### src/rtl/fetch_controller_pkg.sv
// Shared definitions for the fetch controller slice.
//   fetch_state_t : FSM state encoding (IDLE, RUN, PAUSE, HALTED)
//   opcode_lsb()  : bit position of the opcode field, which occupies the
//                   instruction MSBs
package fetch_controller_pkg;

  typedef enum logic [1:0] {
    ST_IDLE   = 2'd0,
    ST_RUN    = 2'd1,
    ST_PAUSE  = 2'd2,
    ST_HALTED = 2'd3
  } fetch_state_t;

  function automatic int unsigned opcode_lsb(input int unsigned nb_instruction,
                                             input int unsigned nb_opcode);
    return nb_instruction - nb_opcode;
  endfunction

endpackage

### src/rtl/fetch_controller_program_counter.sv
// Program counter register with increment, jump and hold muxing.
//   i_clock, i_reset : clock, async active-high reset
//   i_clear          : synchronous return to PC 0
//   i_fetch          : current cycle fetches the instruction at o_pc
//   i_halt_hit       : fetched opcode is the halt opcode (PC holds)
//   i_jump_load      : non-fetch cycle jump request (already qualified)
//   i_jump_valid     : jump request, used during fetch cycles
//   i_jump_addr      : jump target
//   o_pc             : PC register, drives the ROM address directly
module program_counter #(
  parameter int unsigned NB_ADDR = 10
) (
  input  logic               i_clock,
  input  logic               i_reset,
  input  logic               i_clear,
  input  logic               i_fetch,
  input  logic               i_halt_hit,
  input  logic               i_jump_load,
  input  logic               i_jump_valid,
  input  logic [NB_ADDR-1:0] i_jump_addr,
  output logic [NB_ADDR-1:0] o_pc
);

  always_ff @(posedge i_clock or posedge i_reset) begin
    if (i_reset) begin
      o_pc <= '0;
    end else if (i_clear) begin
      o_pc <= '0;
    end else if (i_fetch) begin
      // Halt beats a simultaneous jump; increment wraps silently.
      if (i_halt_hit)        o_pc <= o_pc;
      else if (i_jump_valid) o_pc <= i_jump_addr;
      else                   o_pc <= o_pc + NB_ADDR'(1);
    end else if (i_jump_load) begin
      o_pc <= i_jump_addr;
    end
  end

endmodule

### src/rtl/fetch_controller.sv
// Instruction fetch controller: run/pause/step FSM with halt detection,
// registered instruction output, valid pulse and fetch counter.
//   i_clock, i_reset          : clock, async active-high reset
//   i_run, i_pause, i_step    : fetch control
//   i_clear                   : synchronous restart (IDLE, PC 0, count 0)
//   i_jump_valid, i_jump_addr : next-PC override
//   i_rom_data                : combinational ROM data for o_rom_addr
//   o_rom_addr                : PC register
//   o_instruction             : last fetched instruction
//   o_instr_valid             : one-cycle pulse per fetched instruction
//   o_halted                  : high while halted
//   o_fetch_count             : instructions issued since reset/clear
module fetch_controller
  import fetch_controller_pkg::*;
#(
  parameter int unsigned NB_INSTRUCTION = 16,
  parameter int unsigned NB_ADDR        = 10,
  parameter int unsigned NB_OPCODE      = 5,
  parameter int unsigned HALT_OPCODE    = 0,
  parameter int unsigned NB_COUNT       = 32
) (
  input  logic                      i_clock,
  input  logic                      i_reset,
  input  logic                      i_run,
  input  logic                      i_pause,
  input  logic                      i_step,
  input  logic                      i_clear,
  input  logic                      i_jump_valid,
  input  logic [NB_ADDR-1:0]        i_jump_addr,
  input  logic [NB_INSTRUCTION-1:0] i_rom_data,
  output logic [NB_ADDR-1:0]        o_rom_addr,
  output logic [NB_INSTRUCTION-1:0] o_instruction,
  output logic                      o_instr_valid,
  output logic                      o_halted,
  output logic [NB_COUNT-1:0]       o_fetch_count
);

  localparam int unsigned          OPCODE_LSB = opcode_lsb(NB_INSTRUCTION, NB_OPCODE);
  localparam logic [NB_OPCODE-1:0] HALT_OP    = NB_OPCODE'(HALT_OPCODE);

  fetch_state_t         state;
  fetch_state_t         state_next;
  logic                 fetch;
  logic                 halt_hit;
  logic                 jump_load;
  logic [NB_OPCODE-1:0] opcode;

  assign opcode = i_rom_data[OPCODE_LSB +: NB_OPCODE];

  // Fetch qualification: run beats step in IDLE/PAUSE, pause beats run in RUN.
  always_comb begin
    fetch = 1'b0;
    if (!i_clear) begin
      case (state)
        ST_IDLE:  fetch = i_step && !i_run;
        ST_RUN:   fetch = !i_pause;
        ST_PAUSE: fetch = i_step && !i_run;
        default:  fetch = 1'b0;
      endcase
    end
  end

  assign halt_hit  = fetch && (opcode == HALT_OP);
  assign jump_load = !i_clear && !fetch && (state != ST_HALTED) && i_jump_valid;

  always_comb begin
    state_next = state;
    case (state)
      ST_IDLE: begin
        if (i_run)       state_next = ST_RUN;
        else if (i_step) state_next = halt_hit ? ST_HALTED : ST_PAUSE;
      end
      ST_RUN: begin
        if (i_pause)       state_next = ST_PAUSE;
        else if (halt_hit) state_next = ST_HALTED;
      end
      ST_PAUSE: begin
        if (i_run)         state_next = ST_RUN;
        else if (halt_hit) state_next = ST_HALTED;
      end
      default: state_next = ST_HALTED;
    endcase
  end

  always_ff @(posedge i_clock or posedge i_reset) begin
    if (i_reset) begin
      state         <= ST_IDLE;
      o_instruction <= '0;
      o_instr_valid <= 1'b0;
      o_halted      <= 1'b0;
      o_fetch_count <= '0;
    end else if (i_clear) begin
      state         <= ST_IDLE;
      o_instr_valid <= 1'b0;
      o_halted      <= 1'b0;
      o_fetch_count <= '0;
    end else begin
      state         <= state_next;
      o_halted      <= (state_next == ST_HALTED);
      o_instr_valid <= fetch;
      if (fetch) begin
        o_instruction <= i_rom_data;
        o_fetch_count <= o_fetch_count + NB_COUNT'(1);
      end
    end
  end

  program_counter #(
    .NB_ADDR (NB_ADDR)
  ) u_program_counter (
    .i_clock      (i_clock),
    .i_reset      (i_reset),
    .i_clear      (i_clear),
    .i_fetch      (fetch),
    .i_halt_hit   (halt_hit),
    .i_jump_load  (jump_load),
    .i_jump_valid (i_jump_valid),
    .i_jump_addr  (i_jump_addr),
    .o_pc         (o_rom_addr)
  );

endmodule

### config.mk
export PLATFORM = ihp-sg13g2
export DESIGN_NAME = fetch_controller
export DESIGN_NICKNAME = d
export VERILOG_FILES = /design/src/rtl/fetch_controller_pkg.sv /design/src/rtl/fetch_controller_program_counter.sv /design/src/rtl/fetch_controller.sv
export SDC_FILE = /design/constraint.sdc
export NUM_CORES = 1
export LEC_CHECK = 0
export ABC_AREA = 0
export BUFFER_PORTS_ARGS = -buffer_cell sg13g2_buf_2
export CORE_ASPECT_RATIO = 1.25
export CORE_UTILIZATION = 30
export CTS_CLUSTER_DIAMETER = 40
export DETAILED_ROUTE_END_ITERATION = 7
export PLACE_DENSITY = 0.48
export SYNTH_ARGS = -nofsm -noshare
export SYNTH_HDL_FRONTEND = slang
export SYNTH_SLANG_ARGS = --single-unit
### constraint.sdc
create_clock -name i_clock -period 5.12 [get_ports i_clock]
set_input_delay 1.024 -clock i_clock [delete_from_list [all_inputs] [get_ports i_clock]]
set_output_delay 1.024 -clock i_clock [all_outputs]
set_load 0.05 [all_outputs]
==> summary.txt, run 1 <==
status = finished, violations left
failing checks = fanout limit
Synth area leaders = dfrbpq_1 (52%), mux2_1 (7.4%), nor2_1 (3.9%)
VDD IR-drop max = 2.688 mV
sequential share of the synthesized area = 51.64%
top-area cell type share of the netlist area = 51.64%
Root Driver = buf_8
Max Cap Viol = 0
fin nets = 488
final worst-path cycle share = 41.05%
Post-Syn Area = 5882 um2
CP startpoint kind = input port
Hold Crit Class = reg2reg
syn_nets = 367
final number of setup-violating endpoints = 0
Final Power = 1.562 mW
Post-CTS Setup Bufs = 0
Clock Latency Late Sink = 0.29 ns
hold buffers post-CTS = 0
Final Hold Viols = 0
worst-margin pin slew = 0.5852 ns
Worst Reg-to-Reg Cells = 6
RR Endpoint = o_fetch_count[31]
Die Y = 191.6 um
fmax = 475.8 MHz
Sink Count = 62
Yosys cell types = 32
DRC viols = 0
fillcell total = 1219
CTS tree = done
largest area contributor in the netlist = dfrbpq_1
vias = 2724
Critical R2R Launch = o_fetch_count[6]
num tapcells = 0
average size of a mapped cell = 17.61 um2
drt total wl = 13.03 mm
worst endpoint required time = 5.30 ns
global placement routability congestion = 0.5054
drt wl/cell = 28.63 um
clock-pin slew on the worst setup and hold paths = 0.03 ns
diodes inserted = 0
largest net degree at the start of global routing = 17
worst hold path endpoint = o_instruction[14]
PostCTS Resize Cnt = 0
die footprint = 30700 um2
top-count cell post-synth = dfrbpq_1
Core ar. = 19340 um2
Rel. slew slack = 76.66%
Layout area overhead = 27.42%
crit path kind = in2reg
FF-to-FF setup slack = 3.38 ns
crit path max fanout = 8
Worst setup EP type = flop
hold path start = o_instruction[14]
row count = 41
Synth Warn # = 1
Initial Util = 30.41%
Post-synth top flop = dfrbpq_1
top cells by count, synth = dfrbpq_1 (62), nor2_1 (32), mux2_1 (24), o21ai_1 (22), inv_1 (21)
CTS H-tree lvls = 4
dpl hpwl = 10.22 mm
DP Area = 6735 um2
Synth Instances = 334
max-fanout violation count = 1
Worst EP arrival = 2.28 ns
first-pass GRT wire length = 20.17 mm
hold depth = 1
fin util = 38.75%
initial antenna violation count = 0
final critical-path required period = 2.102 ns
Synth Register Bits = 62
DR pass1 iterations = 4
drt initial violations = 106
CTS max path bufs = 2
remaining antenna violation count = 0
I/O Buffers = 92
RSZ-0062 raised after global routing = no
share of layout cells above drive strength 1 = 25.05%
Vias/cell = 5.987
I/O pin count = 93
Post-Layout Inst Area = 7495 um2
clk_skew = 0.004291 ns
vias in the first global route = 2928
grt ovf = 0
All-Layer GR Usage = 5.966%
setup TNS = 0 ns
pwr/cell area = 208.4 nW/um2
Die Wd = 160.2 um
P_leak = 786.8 nW
pins over their slew limit = 0
Num CTS Buffers = 17
[where the power goes]
| group | internal (mW) | total [mW] | switching (mW) |
|---|---|---|---|
| Clock | 0.468 | 0.646 | 0.178 |
| Combinational | 0.0616 | 0.184 | 0.123 |
| Sequential | 0.712 | 0.731 | 0.0194 |
| Total | 1.24 | 1.56 | 0.320 |
[cells in the final DEF, fill, tap and decap left out, types with 7 or more instances in the layout]
| cell | count |
|---|---|
| a21oi_1 | 17 |
| a221oi_1 | 7 |
| buf_1 | 28 |
| buf_16 | 16 |
| buf_2 | 92 |
| dfrbpq_1 | 62 |
| inv_1 | 23 |
| mux2_1 | 24 |
| nand2_1 | 19 |
| nand3_1 | 12 |
| nand4_1 | 12 |
| nor2_1 | 32 |
| nor2b_1 | 10 |
| nor3_1 | 9 |
| nor4_1 | 9 |
| o21ai_1 | 22 |
| or3_1 | 8 |
| xnor2_1 | 12 |
[state kept, by name, indices dropped and copies added, names as in the netlist]
register	count
o_instruction	16
state	2
u_program_counter.o_pc	10
o_fetch_count	32
o_instr_valid	1
o_halted	1
[worst max-delay path, cell delays in order]
cell	delay (ns)
buf_2	0.07
nor2_2	0.11
mux2_2	0.21
nand3_1	0.30
buf_1	0.21
nor4_2	0.17
mux2_1	0.18
[worst max-delay path by stage]
| stage | startpoint | slack, ns | endpoint |
|---|---|---|---|
| after floorplan | i_reset | 2.80 | o_fetch_count[0] |
| after global placement | i_pause | 2.77 | o_fetch_count[31] |
| after detailed placement | i_pause | 2.72 | o_fetch_count[31] |
| after CTS | i_pause | 3.03 | o_fetch_count[31] |
| after global routing | i_pause | 2.92 | o_fetch_count[31] |
| final | i_pause | 3.02 | o_fetch_count[31] |
[per-layer routing]
metal,share of wire (%),vias to the layer above,GRT usage [%],routed length (um)
Metal1,-,1469,-,-
Metal2,55,1241,15.11,7197
Metal3,44,14,9.413,5779
Metal4,0.38,0,0.04489,49
Metal5,0,-,0,0
[logic make-up (layout without fill, tap and decap cells)]
group           count (synthesis)  after routing  share of synthesized area [%]
flops                          62             62                          51.64
mux                            25             25                          7.742
simple gates                  135            135                          21.62
compound gates                 57             57                          9.960
buf+inv                        39            160                          5.090
xor+xnor                       16             16                          3.948
[per-stage QoR]
stage	hold WS [ns]	worst slack (ns)	std cells
floorplan	0.3222	2.801	334
global placement	0.3040	2.767	436
detailed placement	0.3089	2.721	436
CTS	0.3175	3.031	455
global route	0.3256	2.916	455
finish	0.3136	3.018	455
[final cells by class]
class	instances	area (um2)	share of cell area, %
sequential	62	3037	40.52
multi-input combinational	233	2546	33.96
timing repair buffer	120	1038	13.85
clock buffer	17	749.3	9.998
inverter	21	114.3	1.525
clock inverter	2	10.89	0.1452
Power figures use the tool's default switching activity.
==> inputs of run 2 (changes only) <==
Settings changed: PLACE_DENSITY 0.48 to 0.5.
Clock period 5.12 ns to 1.91 ns, I/O delays scaled along.
==> run 2 against run 1 <==
  * The run still ends with fanout limit unresolved
  * Hold slack got worse by 0.031 ns
  * Critical endpoint is now o_fetch_count[25]
  * Clock skew down 0.00094 ns
  * Highest routed layer unchanged
  * Global-route usage about the same
  * Wire length is 0.12% lower
  * Sequential power increased to 2.7 times the previous value
  * Register-to-register slack worse by 3.0 ns
  * Power increased to 2.7 times the previous value
  * Largest cell class unchanged
==> summary.txt, run 2 (synthesis results as in run 1) <==
CTS tree = done
CP Cell Sequence = and4_1, and4_1, nand3_1, buf_1, or3_1, a21oi_1
max-fanout violation count = 1
Worst Reg-to-Reg Cells = 6
Sink Count = 62
grt ovf = 0
Core ar. = 19340 um2
P_int = 3.330 mW
Final Hold Viols = 0
Worst setup EP type = flop
P_leak = 781.5 nW
initial antenna violation count = 0
Layout area overhead = 28.19%
crit path max fanout = 8
failing checks = fanout limit
Top Registers = o_fetch_count: 32 flops, o_instruction: 16 flops, u_program_counter.o_pc: 10 flops
drt wl/cell = 28.35 um
most frequent cells in the layout = buf_2 (92), dfrbpq_1 (62), nor2_1 (32)
setup TNS = 0 ns
remaining antenna violation count = 0
VDD IR-drop max = 12.89 mV
logic gate share of total power = 11.9%
die footprint = 30700 um2
Worst EP arrival = 1.72 ns
Seq pwr share = 46.8%
max reg flops = 32
drt initial violations = 180
dpl hpwl = 10.23 mm
fillcell total = 1220
I/O Buffers = 92
status = finished, violations left
DRC viols = 0
DR pass1 iterations = 4
worst endpoint required time = 2.07 ns
final worst-path cycle share = 81.70%
pins over their slew limit = 0
All-Layer GR Usage = 5.979%
num tapcells = 0
final number of setup-violating endpoints = 0
share of layout cells above drive strength 1 = 25.05%
Rel. slew slack = 86.06%
vias in the first global route = 2911
Max Cap Viol = 0
fin util = 38.99%
Die Wd = 160.2 um
final critical-path required period = 1.560 ns
Initial Util = 30.41%
worst-path cell with the longest stage delay = and4_1
Post-CTS Setup Bufs = 0
fmax = 640.8 MHz
Crit path depth = 6
cell family with most CP delay = simple AND/OR/NAND/NOR gates
first-pass GRT wire length = 20.18 mm
switching power = 0.8554 mW
clk_skew = 0.003348 ns
global placement routability congestion = 0.4830
FF-to-FF setup slack = 0.35 ns
CP startpoint kind = flop
clock-pin slew on the worst setup and hold paths = 0.03 ns
drt total wl = 13.01 mm
largest net degree at the start of global routing = 17
RSZ-0062 raised after global routing = no
most common cell after layout, fill and taps aside = buf_2
Sw Ratio = 20.43%
Buf+Inv Stages, Crit Path = 1
fin nets = 492
Root Driver = buf_8
Clock Latency Late Sink = 0.29 ns
Hold Crit Class = in2reg
Reg with most FFs = o_fetch_count
Clk pwr share = 41.3%
hold depth = 2
Worst path max stage delay = 0.27 ns
vias = 2742
hold buffers post-CTS = 0
crit path kind = reg2reg
CTS max path bufs = 2
critical path's most frequent cell = and4_1
I/O pin count = 93
final hold slack = 0.2822 ns
CTS H-tree lvls = 4
row count = 41
worst-margin pin slew = 0.3496 ns
Die Y = 191.6 um
PostCTS Resize Cnt = 0
Vias/cell = 5.974
Num CTS Buffers = 17
diodes inserted = 0
pwr/cell area = 555.2 nW/um2
-- run 2: final timing paths --
kind / end / startpoint
max: o_fetch_count[25] / o_fetch_count[9]
min: o_instruction[9] / i_rom_data[9]
max reg2reg: o_fetch_count[25] / o_fetch_count[9]
min reg2reg: u_program_counter.o_pc[8] / u_program_counter.o_pc[8]
max in group asynchronous: o_fetch_count[1] / i_reset
min in group asynchronous: o_instruction[0] / i_reset
-- run 2: cell type report --
class	instances	area [um2]	area share (%)
Clock buffer	17	749.3	9.937
Clock inverter	2	10.89	0.1444
Inverter	21	114.3	1.516
Multi-Input combinational cell	233	2546	33.76
Sequential cell	62	3037	40.28
Timing Repair Buffer	124	1083	14.36
-- run 2: per-stage QoR --
stage               total power, mW  cell area [um2]  std cells  setup WS (ns)
floorplan                     2.310             5882        334         0.2326
global placement              2.475             6780        440         0.2816
detailed placement            2.481             6780        440         0.2242
CTS                           4.232             7541        459         0.3160
global route                  4.334             7541        459         0.2003
finish                        4.186             7541        459         0.3495
-- run 2: routing by layer --
metal / global-route usage (%) / vias to the layer above / routed length (um)
Metal2: 15.97 / 1222 / 7400
Metal4: 0 / 0 / 191
Metal1: - / 1483 / -
Metal3: 8.849 / 37 / 5419
Metal5: 0 / - / 0
-- run 2: power by group through the flow --
stage / clock, mW / sequential, mW / combinational [mW]
3_3_place_gp: 0 / 1.97 / 0.501
5_1_grt: 1.83 / 1.97 / 0.531
4_1_cts: 1.76 / 1.96 / 0.506
6_report: 1.73 / 1.96 / 0.497
2_1_floorplan: 0 / 2.16 / 0.147
3_5_place_dp: 0 / 1.98 / 0.503
